$ cat src/rtl/min_pair_scan_ctrl.sv
// Scans up to 2^GW four-lane magnitude words and reports the two smallest nonzero
// entries with their addresses. Define MINPAIR_EXCL_EN to add per-scan entry exclusion.
module min_pair_scan_ctrl #(
    parameter int DW = 11,
    parameter int GW = 5,
    parameter int AW = GW + 2
) (
    input  logic            clk,
    input  logic            rst,
    input  logic            start,
    input  logic [GW:0]     num_groups,
    output logic            rd_en,
    output logic [GW-1:0]   rd_addr,
    input  logic [4*DW-1:0] rd_data,
    output logic            busy,
    output logic            out_valid,
    input  logic            out_ready,
    output logic [DW-1:0]   min1,
    output logic [DW-1:0]   min2,
    output logic [AW-1:0]   min1_addr,
    output logic [AW-1:0]   min2_addr,
    output logic [1:0]      found_cnt
`ifdef MINPAIR_EXCL_EN
    ,
    input  logic            excl_en,
    input  logic [AW-1:0]   excl_addr
`endif
);

    typedef enum logic [1:0] {
        IDLE  = 2'd0,
        READ  = 2'd1,
        FLUSH = 2'd2,
        OUT   = 2'd3
    } state_t;

    localparam logic [GW:0] MAX_GROUPS = {1'b1, {GW{1'b0}}};

    // Candidate a beats b: zero never wins, smaller value wins, lower address breaks ties.
    function automatic logic beats(input logic [DW-1:0] va, input logic [AW-1:0] aa,
                                   input logic [DW-1:0] vb, input logic [AW-1:0] ab);
        beats = (va != {DW{1'b0}}) &&
                ((vb == {DW{1'b0}}) || (va < vb) || ((va == vb) && (aa < ab)));
    endfunction

    function automatic logic [1:0] count_found(input logic [DW-1:0] v1, input logic [DW-1:0] v2);
        if (v2 != {DW{1'b0}}) begin
            count_found = 2'd2;
        end else if (v1 != {DW{1'b0}}) begin
            count_found = 2'd1;
        end else begin
            count_found = 2'd0;
        end
    endfunction

    state_t          state_r, next_state_s;
    logic [GW:0]     ng_r;
    logic [GW:0]     ng_clamp_s;
    logic            start_acc_s;
    logic            last_s;
    logic            data_vld_r;
    logic [GW-1:0]   data_grp_r;
    logic [DW-1:0]   run1_v_r, run2_v_r;
    logic [AW-1:0]   run1_a_r, run2_a_r;
    logic [DW-1:0]   lane_v_s [4];
    logic [AW-1:0]   lane_a_s [4];
    logic [DW-1:0]   m1_v_s, m2_v_s;
    logic [AW-1:0]   m1_a_s, m2_a_s;
`ifdef MINPAIR_EXCL_EN
    logic            excl_en_r;
    logic [AW-1:0]   excl_addr_r;
`endif

    assign start_acc_s = (state_r == IDLE) && start;
    assign ng_clamp_s  = (num_groups > MAX_GROUPS) ? MAX_GROUPS : num_groups;
    assign last_s      = ({1'b0, rd_addr} == (ng_r - {{GW{1'b0}}, 1'b1}));

    // Next-state logic
    always_comb begin
        next_state_s = state_r;
        case (state_r)
            IDLE: begin
                if (start) begin
                    next_state_s = (ng_clamp_s == {(GW+1){1'b0}}) ? FLUSH : READ;
                end else begin
                    next_state_s = IDLE;
                end
            end
            READ: begin
                if (last_s) begin
                    next_state_s = FLUSH;
                end else begin
                    next_state_s = READ;
                end
            end
            FLUSH: next_state_s = OUT;
            OUT: begin
                if (out_ready) begin
                    next_state_s = IDLE;
                end else begin
                    next_state_s = OUT;
                end
            end
            default: next_state_s = IDLE;
        endcase
    end

    // State register
    always_ff @(posedge clk or posedge rst) begin
        if (rst) begin
            state_r <= IDLE;
        end else begin
            state_r <= next_state_s;
        end
    end

    // Registered control outputs, group counter and per-scan configuration
    always_ff @(posedge clk or posedge rst) begin
        if (rst) begin
            rd_en     <= 1'b0;
            rd_addr   <= {GW{1'b0}};
            busy      <= 1'b0;
            out_valid <= 1'b0;
            ng_r      <= {(GW+1){1'b0}};
        end else begin
            rd_en     <= (next_state_s == READ);
            busy      <= (next_state_s == READ) || (next_state_s == FLUSH);
            out_valid <= (next_state_s == OUT);
            if (start_acc_s) begin
                ng_r    <= ng_clamp_s;
                rd_addr <= {GW{1'b0}};
            end else if ((state_r == READ) && !last_s) begin
                rd_addr <= rd_addr + {{(GW-1){1'b0}}, 1'b1};
            end
        end
    end

`ifdef MINPAIR_EXCL_EN
    // Exclusion request is captured once per scan
    always_ff @(posedge clk or posedge rst) begin
        if (rst) begin
            excl_en_r   <= 1'b0;
            excl_addr_r <= {AW{1'b0}};
        end else if (start_acc_s) begin
            excl_en_r   <= excl_en;
            excl_addr_r <= excl_addr;
        end
    end
`endif

    // Tag the read response: valid one cycle after rd_en, carrying the issuing group
    always_ff @(posedge clk or posedge rst) begin
        if (rst) begin
            data_vld_r <= 1'b0;
            data_grp_r <= {GW{1'b0}};
        end else begin
            data_vld_r <= rd_en;
            if (rd_en) begin
                data_grp_r <= rd_addr;
            end
        end
    end

    // Lane unpacking with addresses; invalid responses and excluded entries read as zero
    always_comb begin
        for (int l = 0; l < 4; l++) begin
            lane_a_s[l] = {data_grp_r, 2'(l)};
            if (!data_vld_r) begin
                lane_v_s[l] = {DW{1'b0}};
            end else begin
                lane_v_s[l] = rd_data[l*DW +: DW];
            end
`ifdef MINPAIR_EXCL_EN
            if (excl_en_r && (lane_a_s[l] == excl_addr_r)) begin
                lane_v_s[l] = {DW{1'b0}};
            end else begin
                lane_v_s[l] = lane_v_s[l];
            end
`endif
        end
    end

    // Insert each lane into the running pair; the response is folded in as it arrives
    // so the final pair is ready on the FLUSH->OUT edge
    always_comb begin
        m1_v_s = run1_v_r;
        m1_a_s = run1_a_r;
        m2_v_s = run2_v_r;
        m2_a_s = run2_a_r;
        for (int l = 0; l < 4; l++) begin
            if (beats(lane_v_s[l], lane_a_s[l], m1_v_s, m1_a_s)) begin
                m2_v_s = m1_v_s;
                m2_a_s = m1_a_s;
                m1_v_s = lane_v_s[l];
                m1_a_s = lane_a_s[l];
            end else if (beats(lane_v_s[l], lane_a_s[l], m2_v_s, m2_a_s)) begin
                m2_v_s = lane_v_s[l];
                m2_a_s = lane_a_s[l];
            end else begin
                m2_v_s = m2_v_s;
            end
        end
    end

    // Running pair: zero value marks an empty slot
    always_ff @(posedge clk or posedge rst) begin
        if (rst) begin
            run1_v_r <= {DW{1'b0}};
            run1_a_r <= {AW{1'b0}};
            run2_v_r <= {DW{1'b0}};
            run2_a_r <= {AW{1'b0}};
        end else if (start_acc_s) begin
            run1_v_r <= {DW{1'b0}};
            run1_a_r <= {AW{1'b0}};
            run2_v_r <= {DW{1'b0}};
            run2_a_r <= {AW{1'b0}};
        end else if (data_vld_r) begin
            run1_v_r <= m1_v_s;
            run1_a_r <= m1_a_s;
            run2_v_r <= m2_v_s;
            run2_a_r <= m2_a_s;
        end
    end

    // Result registers change only when entering OUT
    always_ff @(posedge clk or posedge rst) begin
        if (rst) begin
            min1      <= {DW{1'b0}};
            min2      <= {DW{1'b0}};
            min1_addr <= {AW{1'b0}};
            min2_addr <= {AW{1'b0}};
            found_cnt <= 2'd0;
        end else if (state_r == FLUSH) begin
            min1      <= m1_v_s;
            min2      <= m2_v_s;
            min1_addr <= m1_a_s;
            min2_addr <= m2_a_s;
            found_cnt <= count_found(m1_v_s, m2_v_s);
        end
    end

endmodule

$ cat config.mk
export PLATFORM = ihp-sg13g2
export DESIGN_NAME = min_pair_scan_ctrl
export DESIGN_NICKNAME = d
export VERILOG_FILES = /design/src/rtl/min_pair_scan_ctrl.sv
export SDC_FILE = /design/constraint.sdc
export NUM_CORES = 1
export LEC_CHECK = 0
export BUFFER_PORTS_ARGS = -buffer_cell sg13g2_buf_4
export CAP_MARGIN = 20
export CORE_ASPECT_RATIO = 1.2
export CORE_UTILIZATION = 35
export CTS_CLUSTER_DIAMETER = 60
export CTS_CLUSTER_SIZE = 5
export DETAILED_ROUTE_END_ITERATION = 10
export PLACE_DENSITY = 0.49
export SYNTH_ARGS = -nofsm -noshare
export SYNTH_HDL_FRONTEND = slang
export SYNTH_SLANG_ARGS = --single-unit
$ cat constraint.sdc
create_clock -name clk -period 16.7 [get_ports clk]
set_input_delay 1.67 -clock clk [delete_from_list [all_inputs] [get_ports clk]]
set_output_delay 1.67 -clock clk [all_outputs]
set_load 0.02 [all_outputs]
Word level (Yosys, flattened, before mapping)
Cells that the tools add are included.
{ "word_totals": {"regBits": 96, "latch_bits": 0, "ramBits": 0, "rom_bits": 0, "inputBits": 54, "output_inout_bits": 46, "wordCells": 151, "n_memories": 0} }
{ "classes": {"addsub": 2, "n_mul": 0, "div_mod_pow": 0, "order_cmp": 17, "n_eq_ne": 15, "n_shift": 0, "mux": 46, "n_bitwise": 0, "reduce_logical": 54} }
{ "op_table": {"columns": ["cell", "n"], "rows": [
  ["2-to-1 mux 11 bit", 20],
  ["2-to-1 mux 7 bit", 16],
  ["equality test 11 bit", 8],
  ["zero test 11 bit", 8],
  ["< comparator 11 bit", 8],
  ["nonzero test 11 bit", 6],
  ["< comparator 7 bit", 8],
  ["logical AND 1 bit", 18],
  ["logical OR 1 bit", 17],
  ["2-to-1 mux 2 bit", 5],
  ["2-to-1 mux 5 bit", 2],
  ["equality test 2 bit (second input constant)", 4],
  ["one-hot mux 2 bit (4 select lines)", 1],
  ["equality test 5 x 6 -> 1 bit", 1],
  ["> comparator 6 bit (second input constant)", 1],
  ["zero test 6 bit", 1],
  ["2-to-1 mux 6 bit", 1],
  ["subtractor 6 x 1 -> 6 bit (second input constant)", 1],
  ["adder 5 x 1 -> 5 bit (second input constant)", 1],
  ["equality test 2 x 1 -> 1 bit (second input constant)", 2],
  ["nonzero test 2 bit", 2],
  ["zero test 2 bit", 1],
  ["zero test 1 bit", 1],
  ["2-to-1 mux 1 bit", 1]
]} }

Longest topological paths before layout
Gate-level depths: netlist of run 1.
{ "depth": {"depth_word": 27, "ltp_mapped": 47, "mapped_depth_nobuf": 30} }

Worst setup path before layout of run 1
No wires, ideal clock.
{ "synth_path": {"path_type": "input port to flip-flop", "from": "in rd_data[9]", "to": "reg found_cnt[0]", "setup_time_ns": 0.117, "arrival_time_ns": 6.522, "t_required_ns": 16.583, "setup_slack_ns": 10.061, "cell_stages": 40, "path_buffers": 10, "cell_sequence": "buf_8 -> a21o_1 -> a221oi_1 -> nand4_1 -> nor4_2 -> a21o_1 -> o21ai_1 -> buf_4 -> buf_8 -> a221oi_1 -> nor2_2 -> o21ai_1 -> a221oi_1 -> or4_1 -> buf_4 -> a21o_1 -> buf_4 -> a221oi_1 -> (+4 left out) -> o21ai_1 -> buf_4 -> or2_1 -> buf_4 -> buf_8 -> a221oi_1 -> a21o_2 -> nand4_1 -> a221oi_1 -> nand4_1 -> and4_1 -> or4_1 -> buf_8 -> mux2_1 -> o21ai_1 -> nor4_1 -> and4_1 -> a21o_1"} }
{ "synth_via": {"elab_chain_len": 27, "word_cells_on_any_way": 87, "cone_classes": "14 x order compare; 8 x eq/ne; 24 x mux; 41 x reduce/logical"} }
{ "synth_lines": {"columns": ["item", "line_no", "rtl"], "rows": [
  ["from (decl)", "14", "input logic [4*DW-1:0] rd_data,"],
  ["2-to-1 mux 11 bit *", "168", "if (!data_vld_r) begin"],
  ["< comparator 11 bit or equality test 11 bit (tied branches)", "43", "((vb == {DW{1'b0}}) || (va < vb) || ((va == vb) && (aa < ab)));"],
  ["logical OR 1 bit or logical AND 1 bit (tied branches)", "43", null],
  ["logical OR 1 bit", "43", null],
  ["logical AND 1 bit", "42", "beats = (va != {DW{1'b0}}) &&"],
  ["2-to-1 mux 11 bit or 2-to-1 mux 7 bit (tied branches)", "196", "end else if (beats(lane_v_s[l], lane_a_s[l], m2_v_s, m2_a_s)) begin"],
  ["2-to-1 mux 11 bit or 2-to-1 mux 7 bit (tied branches)", "191", "if (beats(lane_v_s[l], lane_a_s[l], m1_v_s, m1_a_s)) begin"],
  ["< comparator 11 bit (tied with other cells)", "43", null],
  ["(+11 left out)", null, null],
  ["< comparator 11 bit (tied with other cells)", "43", null],
  ["logical OR 1 bit or logical AND 1 bit (tied branches)", "43", null],
  ["logical OR 1 bit", "43", null],
  ["logical AND 1 bit", "42", null],
  ["2-to-1 mux 11 bit", "196", null],
  ["2-to-1 mux 11 bit", "191", null],
  ["nonzero test 11 bit", "47", "if (v2 != {DW{1'b0}}) begin"],
  ["2-to-1 mux 2 bit *", "47", null],
  ["to (signal assigned)", "238", "found_cnt <= count_found(m1_v_s, m2_v_s);"],
  ["to (decl)", "22", "output logic [1:0] found_cnt"]
]} }
Mark *: on every way between the ends. The rest lies on a longest branch, timed or not.
A chain may end at the register's enable or synchronous reset.

Worst setup path in the final report of run 1
{ "layout_path": {"from": "in rd_data[9]", "to": "reg min2_addr[4]"} }
{ "layout_via": {"elab_chain_len": 25, "word_cells_on_any_way": 82, "cone_classes": "14 x order compare; 8 x eq/ne; 21 x mux; 39 x reduce/logical"} }
{ "layout_lines": {"columns": ["item", "line_no", "rtl"], "rows": [
  ["2-to-1 mux 11 bit *", "168", null],
  ["< comparator 11 bit or equality test 11 bit (tied branches)", "43", null],
  ["logical OR 1 bit or logical AND 1 bit (tied branches)", "43", null],
  ["logical OR 1 bit", "43", null],
  ["logical AND 1 bit", "42", null],
  ["2-to-1 mux 11 bit or 2-to-1 mux 7 bit (tied branches)", "196", null],
  ["2-to-1 mux 11 bit or 2-to-1 mux 7 bit (tied branches)", "191", null],
  ["< comparator 11 bit (tied with other cells)", "43", null],
  ["(+9 left out)", null, null],
  ["2-to-1 mux 11 bit or 2-to-1 mux 7 bit (tied branches)", "196", null],
  ["2-to-1 mux 11 bit or 2-to-1 mux 7 bit (tied branches)", "191", null],
  ["< comparator 11 bit (tied with other cells)", "43", null],
  ["logical OR 1 bit or logical AND 1 bit (tied branches)", "43", null],
  ["logical OR 1 bit", "43", null],
  ["logical AND 1 bit", "42", null],
  ["2-to-1 mux 7 bit", "196", null],
  ["2-to-1 mux 7 bit *", "191", null],
  ["to (signal assigned)", "231", "min2_addr <= {AW{1'b0}};"],
  ["to (signal assigned)", "237", "min2_addr <= m2_a_s;"],
  ["to (decl)", "21", "output logic [AW-1:0] min2_addr,"]
]} }
Marked as above.

==> flow_summary.ini, run 1 <==
[sta]
hold_slack_ns = 0.289
slew_viol_final = 0
hold_viol = 0
setup_viol = 0
finClkSkew_ns = 0.00920
period_share = 0.566
rsz0062_at_grt = false
relSlewSlack = 0.732
fin_crit_ns = 9.45
fin_tns_setup_ns = 0
drv_fanout = 1
max_freq_mhz = 106
worst_pin_slew_ns = 0.672

[critical_path]
slowest_stage = a221oi_1
cp_slowest_stage_delay_ns = 0.44
start_kind = input port
path_common_cell = buf_1
path_buf_inv = 10
cp_max_fo = 8
required_ns = 16.87
arrival_ns = 9.62
critPathKind = in2reg
cp-end-kind = flop
critical_path.top_delay_family = compound AO/OA/AOI/OAI gates

[placement]
routabilityCongestion = 0.549
io_buffers = 99
hpwl_mm = 61.7

[clock_tree]
insertion_delay_ns = 0.30
clkTransAtPathRegs_ns = 0.03
cts_buffers = 17
root_buffer = buf_8
htreeDepth = 4
postCtsSetupRepairBufs = 0
clk_path_buf_depth = 2
cts_resized = 0
cts_tree = done
clock-sinks = 96
holdBufCountCts = 0

[floorplan]
die_area_um2 = 81800
die_h_um = 310
start_util = 0.354
io_pins = 100
die_x_um = 264
taps = 0
core_um2 = 62200
rows = 72

[detailed_routing]
drt-metal2-wl_mm = 34.4
wl_mm = 73.3
drtAntennaViolNets = 0
dr_wl_metal4_mm = 8.30
drt-initial-drc-count = 1380
drc = 0
wl_per_cell_um = 39.3
dr.pass1.iters = 5
wl_metal3_mm = 30.6
via_count = 14400
vias_per_cell = 7.73

[layout]
final_common_cell = nand2_1
final_cell_mix = nand2_1, o21ai_1, nor2_1, buf_1, a21oi_1
layout.nets = 1919
post_route_cells_drive_above_1_share = 0.0709
diodes = 0
syn2layout_area_growth_pct = 3.19

[synth]
mappedNetlistNets = 1920
post_synth.cell_area_avg_um2 = 11.8
ys_ff_latch = 96
synth_flop_cell = dfrbpq_1
synth-seq-area-share = 0.213
synth.distinct_cells = 37
synth_area_um2 = 22000
syn_inst = 1866
ys_warn_count = 1

[grt]
grt_pass1_vias = 13500
antenna_found_initial = 0
overflow = 0
gr-usage-all-layers = 0.114
grt_max_degree = 17
grt_first_pass_wirelength_mm = 105

[run_status]
violations = max-fanout violations
run_status = finished, violations left

[flow_run]
maxCapViolations = 0

[min_path]
holdCritPathClass = reg2reg
==> through the flow <==
step / cell area, um^2 / setup slack (ns) / util / std cells
2_1_floorplan: 22000 / 10.06 / - / 1866
3_3_place_gp: 22000 / 7.20 / 0.354 / 1846
3_5_place_dp: 22000 / 7.17 / 0.354 / 1846
4_1_cts: 22700 / 7.42 / 0.366 / 1863
5_1_grt: 22700 / 6.79 / 0.366 / 1863
6_report: 22700 / 7.25 / 0.366 / 1863
==> logic make-up (layout without fill, tap and decap cells) <==
logic type	count (synthesis)	after routing	synth area share
flops	96	96	0.213
mux	67	67	0.0552
xor+xnor	42	42	0.0277
buf+inv	333	330	0.132
compound gates	480	480	0.230
simple gates	848	848	0.342
==> layout make-up <==
| class | instances | area (um^2) |
|---|---|---|
| multi-input combinational | 1437 | 14400 |
| fill | 4214 | 39400 |
| timing repair buffer | 244 | 2490 |
| clock buffer | 17 | 749 |
| sequential | 96 | 4700 |
| inverter | 69 | 379 |
==> worst paths after layout <==
path                       slack (ns)  depth (start not counted)                  from                  endpoint
hold / removal                   0.29                          2   min2[0]$_DFFE_PP0P_       min2[0]$_DFFE_PP0P_
setup reg to reg                 8.08                         39  data_vld_r$_DFF_PP0_  min2_addr[4]$_DFFE_PP0P_
min in group asynchronous        1.68                          2                   rst  min1_addr[5]$_DFFE_PP0P_
hold reg to reg                  0.29                          2   min2[0]$_DFFE_PP0P_       min2[0]$_DFFE_PP0P_
max in group asynchronous       13.98                          6                   rst   run1_v_r[2]$_DFFE_PP0P_
setup / recovery                 7.25                         37            rd_data[9]  min2_addr[4]$_DFFE_PP0P_
==> state kept, by name (all words and copies together) (netlist names) <==
signal      flops
out_valid       1
run2_a_r        7
ng_r            6
min2_addr       7
min1           11
busy            1
min1_addr       7
data_vld_r      1
min2           11
run1_a_r        7
rd_en           1
state_r         2
run1_v_r       11
run2_v_r       11
rd_addr         5
found_cnt       2
data_grp_r      5
==> tightest hold or removal path: stages, from the launching register on <==
cell	delay, ns
dfrbpq_1	0.18
nand2_1	0.04
o21ai_1	0.04
==> cell usage after synthesis (3+ instances only) <==
cell type | n | share of area
a21o_1 | 41 | 0.024
and4_1 | 18 | 0.012
inv_1 | 67 | 0.017
mux2_1 | 67 | 0.055
buf_1 | 156 | 0.051
o21ai_1 | 186 | 0.077
nor4_2 | 5 | 0.0049
xnor2_1 | 40 | 0.026
nand3b_1 | 7 | 0.0040
or2_1 | 22 | 0.0091
nor3_2 | 3 | 0.0022
or4_1 | 13 | 0.0086
nand2_1 | 212 | 0.070
and2_1 | 77 | 0.032
buf_8 | 9 | 0.0096
buf_2 | 51 | 0.021
dfrbpq_1 | 96 | 0.21
nor4_1 | 35 | 0.017
a221oi_1 | 77 | 0.051
nor3_1 | 52 | 0.021
buf_4 | 47 | 0.031
nand2b_1 | 50 | 0.021
nor2b_1 | 30 | 0.012
nand4_1 | 42 | 0.021
or3_1 | 14 | 0.0081
nor2_1 | 181 | 0.060
a22oi_1 | 73 | 0.036
and3_1 | 20 | 0.012
nand3_1 | 63 | 0.026
a21oi_1 | 101 | 0.042
==> routing by layer <==
layer,part of all wire,GRT usage
Metal2,0.47,0.286
Metal3,0.42,0.168
Metal4,0.11,0.0136
Metal5,0.00055,0
Power of run 1 is left out: the tool's default activity adds up to more than one toggle a clock period on the data nets, which glitch-free logic cannot reach.
==> run 2: changes to the inputs <==
--- a/config.mk
+++ b/config.mk
@@ -12,7 +12,7 @@
 export CTS_CLUSTER_DIAMETER = 60
 export CTS_CLUSTER_SIZE = 5
 export DETAILED_ROUTE_END_ITERATION = 10
-export PLACE_DENSITY = 0.49
+export PLACE_DENSITY = 0.5
 export SYNTH_ARGS = -nofsm -noshare
 export SYNTH_HDL_FRONTEND = slang
 export SYNTH_SLANG_ARGS = --single-unit
==> constraint.sdc (replaced) <==
create_clock -name clk -period 7.9 [get_ports clk]
set_input_delay 0.79 -clock clk [delete_from_list [all_inputs] [get_ports clk]]
set_output_delay 0.79 -clock clk [all_outputs]
set_load 0.02 [all_outputs]
==> flow_summary.ini, run 2 (same netlist as run 1, synthesis figures left out) <==
[layout]
syn2layout_area_growth_pct = 4.25
final_util = 0.369
post_route_cells_drive_above_1_share = 0.0736
layout.nets = 1945
final_common_cell = nand2_1
final_cell_mix = nand2_1, o21ai_1, nor2_1, buf_1, a21oi_1
fillers = 4252
instances_no_fill = 1889
diodes = 0

[clock_tree]
insertion_delay_ns = 0.29
clock-sinks = 96
cts_buffers = 17
clkTransAtPathRegs_ns = 0.03
root_buffer = buf_8
htreeDepth = 4
clk_path_buf_depth = 2
cts_tree = done

[sta]
rsz0062_at_grt = false
setup_ws_ns = 0.472
relSlewSlack = 0.763
fin_crit_ns = 7.43
finClkSkew_ns = 0.00641
hold_viol = 0
worst_pin_slew_ns = 0.594
drv_fanout = 1
slew_viol_final = 0
fin_tns_setup_ns = 0
max_freq_mhz = 135
setup_viol = 0
period_share = 0.940

[critical_path]
cp_slowest_stage_delay_ns = 0.43
cp-end-kind = flop
critPathKind = reg2reg
required_ns = 8.06
path_common_cell = buf_1
start_kind = flop
cp_max_fo = 8
slowest_stage = o21ai_1
arrival_ns = 7.59

[detailed_routing]
wl_mm = 72.2
via_count = 14400
dr.pass1.iters = 5
vias_per_cell = 7.60
wl_per_cell_um = 38.2
drt-initial-drc-count = 1353
drc = 0
drtAntennaViolNets = 0

[grt]
gr-usage-all-layers = 0.111
antenna_found_initial = 0
grt_max_degree = 17
grt_first_pass_wirelength_mm = 103
grt_pass1_vias = 13500
overflow = 0

[floorplan]
taps = 0
rows = 72
die_h_um = 310
die_area_um2 = 81800
start_util = 0.354
core_um2 = 62200
io_pins = 100
die_x_um = 264

[placement]
routabilityCongestion = 0.568
dp_cells = 1872
io_buffers = 99
hpwl_mm = 60.7
dp_slack_ns = 0.368

[run_status]
run_status = finished, violations left
violations = max-fanout violations

[min_path]
holdCritPathClass = reg2reg

[flow_run]
maxCapViolations = 0
run 2: cell types whose count changed in the layout (fill, tap and decap cells not counted):
cell	change
buf_8	+2
nor2_2	+1
nor2_1	-1
buf_1	+20
buf_2	+4
run 2: repair_timing:
action | in CTS | in global routing
resized for setup | 0 | 1
endpoints found under the setup margin | 0 | 1
hold buffers | 0 | 0
endpoints found under the hold margin | 0 | 0
setup buffers | 0 | 0
run 2: critical path, delay by kind of cell, from the launching register on:
kind | cells | cell delay (ns)
compound gates | 16 | 3.23
xor+xnor | 1 | 0.13
buf+inv | 7 | 1.44
flops | 1 | 0.28
simple gates | 11 | 2.23
run 2: path summary, 6_finish.rpt:
kind / slack, ns / to / cells after the start / from
max in group asynchronous: 6.08 / min2_addr[0]$_DFFE_PP0P_ / 6 / rst
setup reg to reg: 0.47 / min2_addr[5]$_DFFE_PP0P_ / 35 / data_vld_r$_DFF_PP0_
min in group asynchronous: 0.85 / min2[8]$_DFFE_PP0P_ / 2 / rst
setup / recovery: 0.47 / min2_addr[5]$_DFFE_PP0P_ / 35 / data_vld_r$_DFF_PP0_
hold reg to reg: 0.28 / data_vld_r$_DFF_PP0_ / 0 / rd_en$_DFF_PP0_
hold / removal: 0.28 / data_vld_r$_DFF_PP0_ / 0 / rd_en$_DFF_PP0_
run 2: per-layer routing:
metal	routed length, um	track usage
Metal2	33400	0.273
Metal3	30800	0.170
Metal5	173	0.000510
Metal4	7830	0.0127
run 2: cell type report:
| class | instances | area (um^2) | share of cell area |
|---|---|---|---|
| sequential | 96 | 4700 | 0.205 |
| multi-input combinational | 1437 | 14400 | 0.628 |
| clock buffer | 17 | 749 | 0.0326 |
| inverter | 69 | 379 | 0.0165 |
| timing repair buffer | 270 | 2720 | 0.118 |
run 2: metrics by stage:
| stage | hold WS [ns] | cell area [um^2] |
|---|---|---|
| 2_1_floorplan | 0.258 | 22000 |
| 5_1_grt | 0.299 | 23000 |
| 4_1_cts | 0.285 | 23000 |
| 3_3_place_gp | 0.274 | 22200 |
| 6_report | 0.282 | 23000 |
| 3_5_place_dp | 0.277 | 22200 |
Power of run 2 is left out for the same reason.
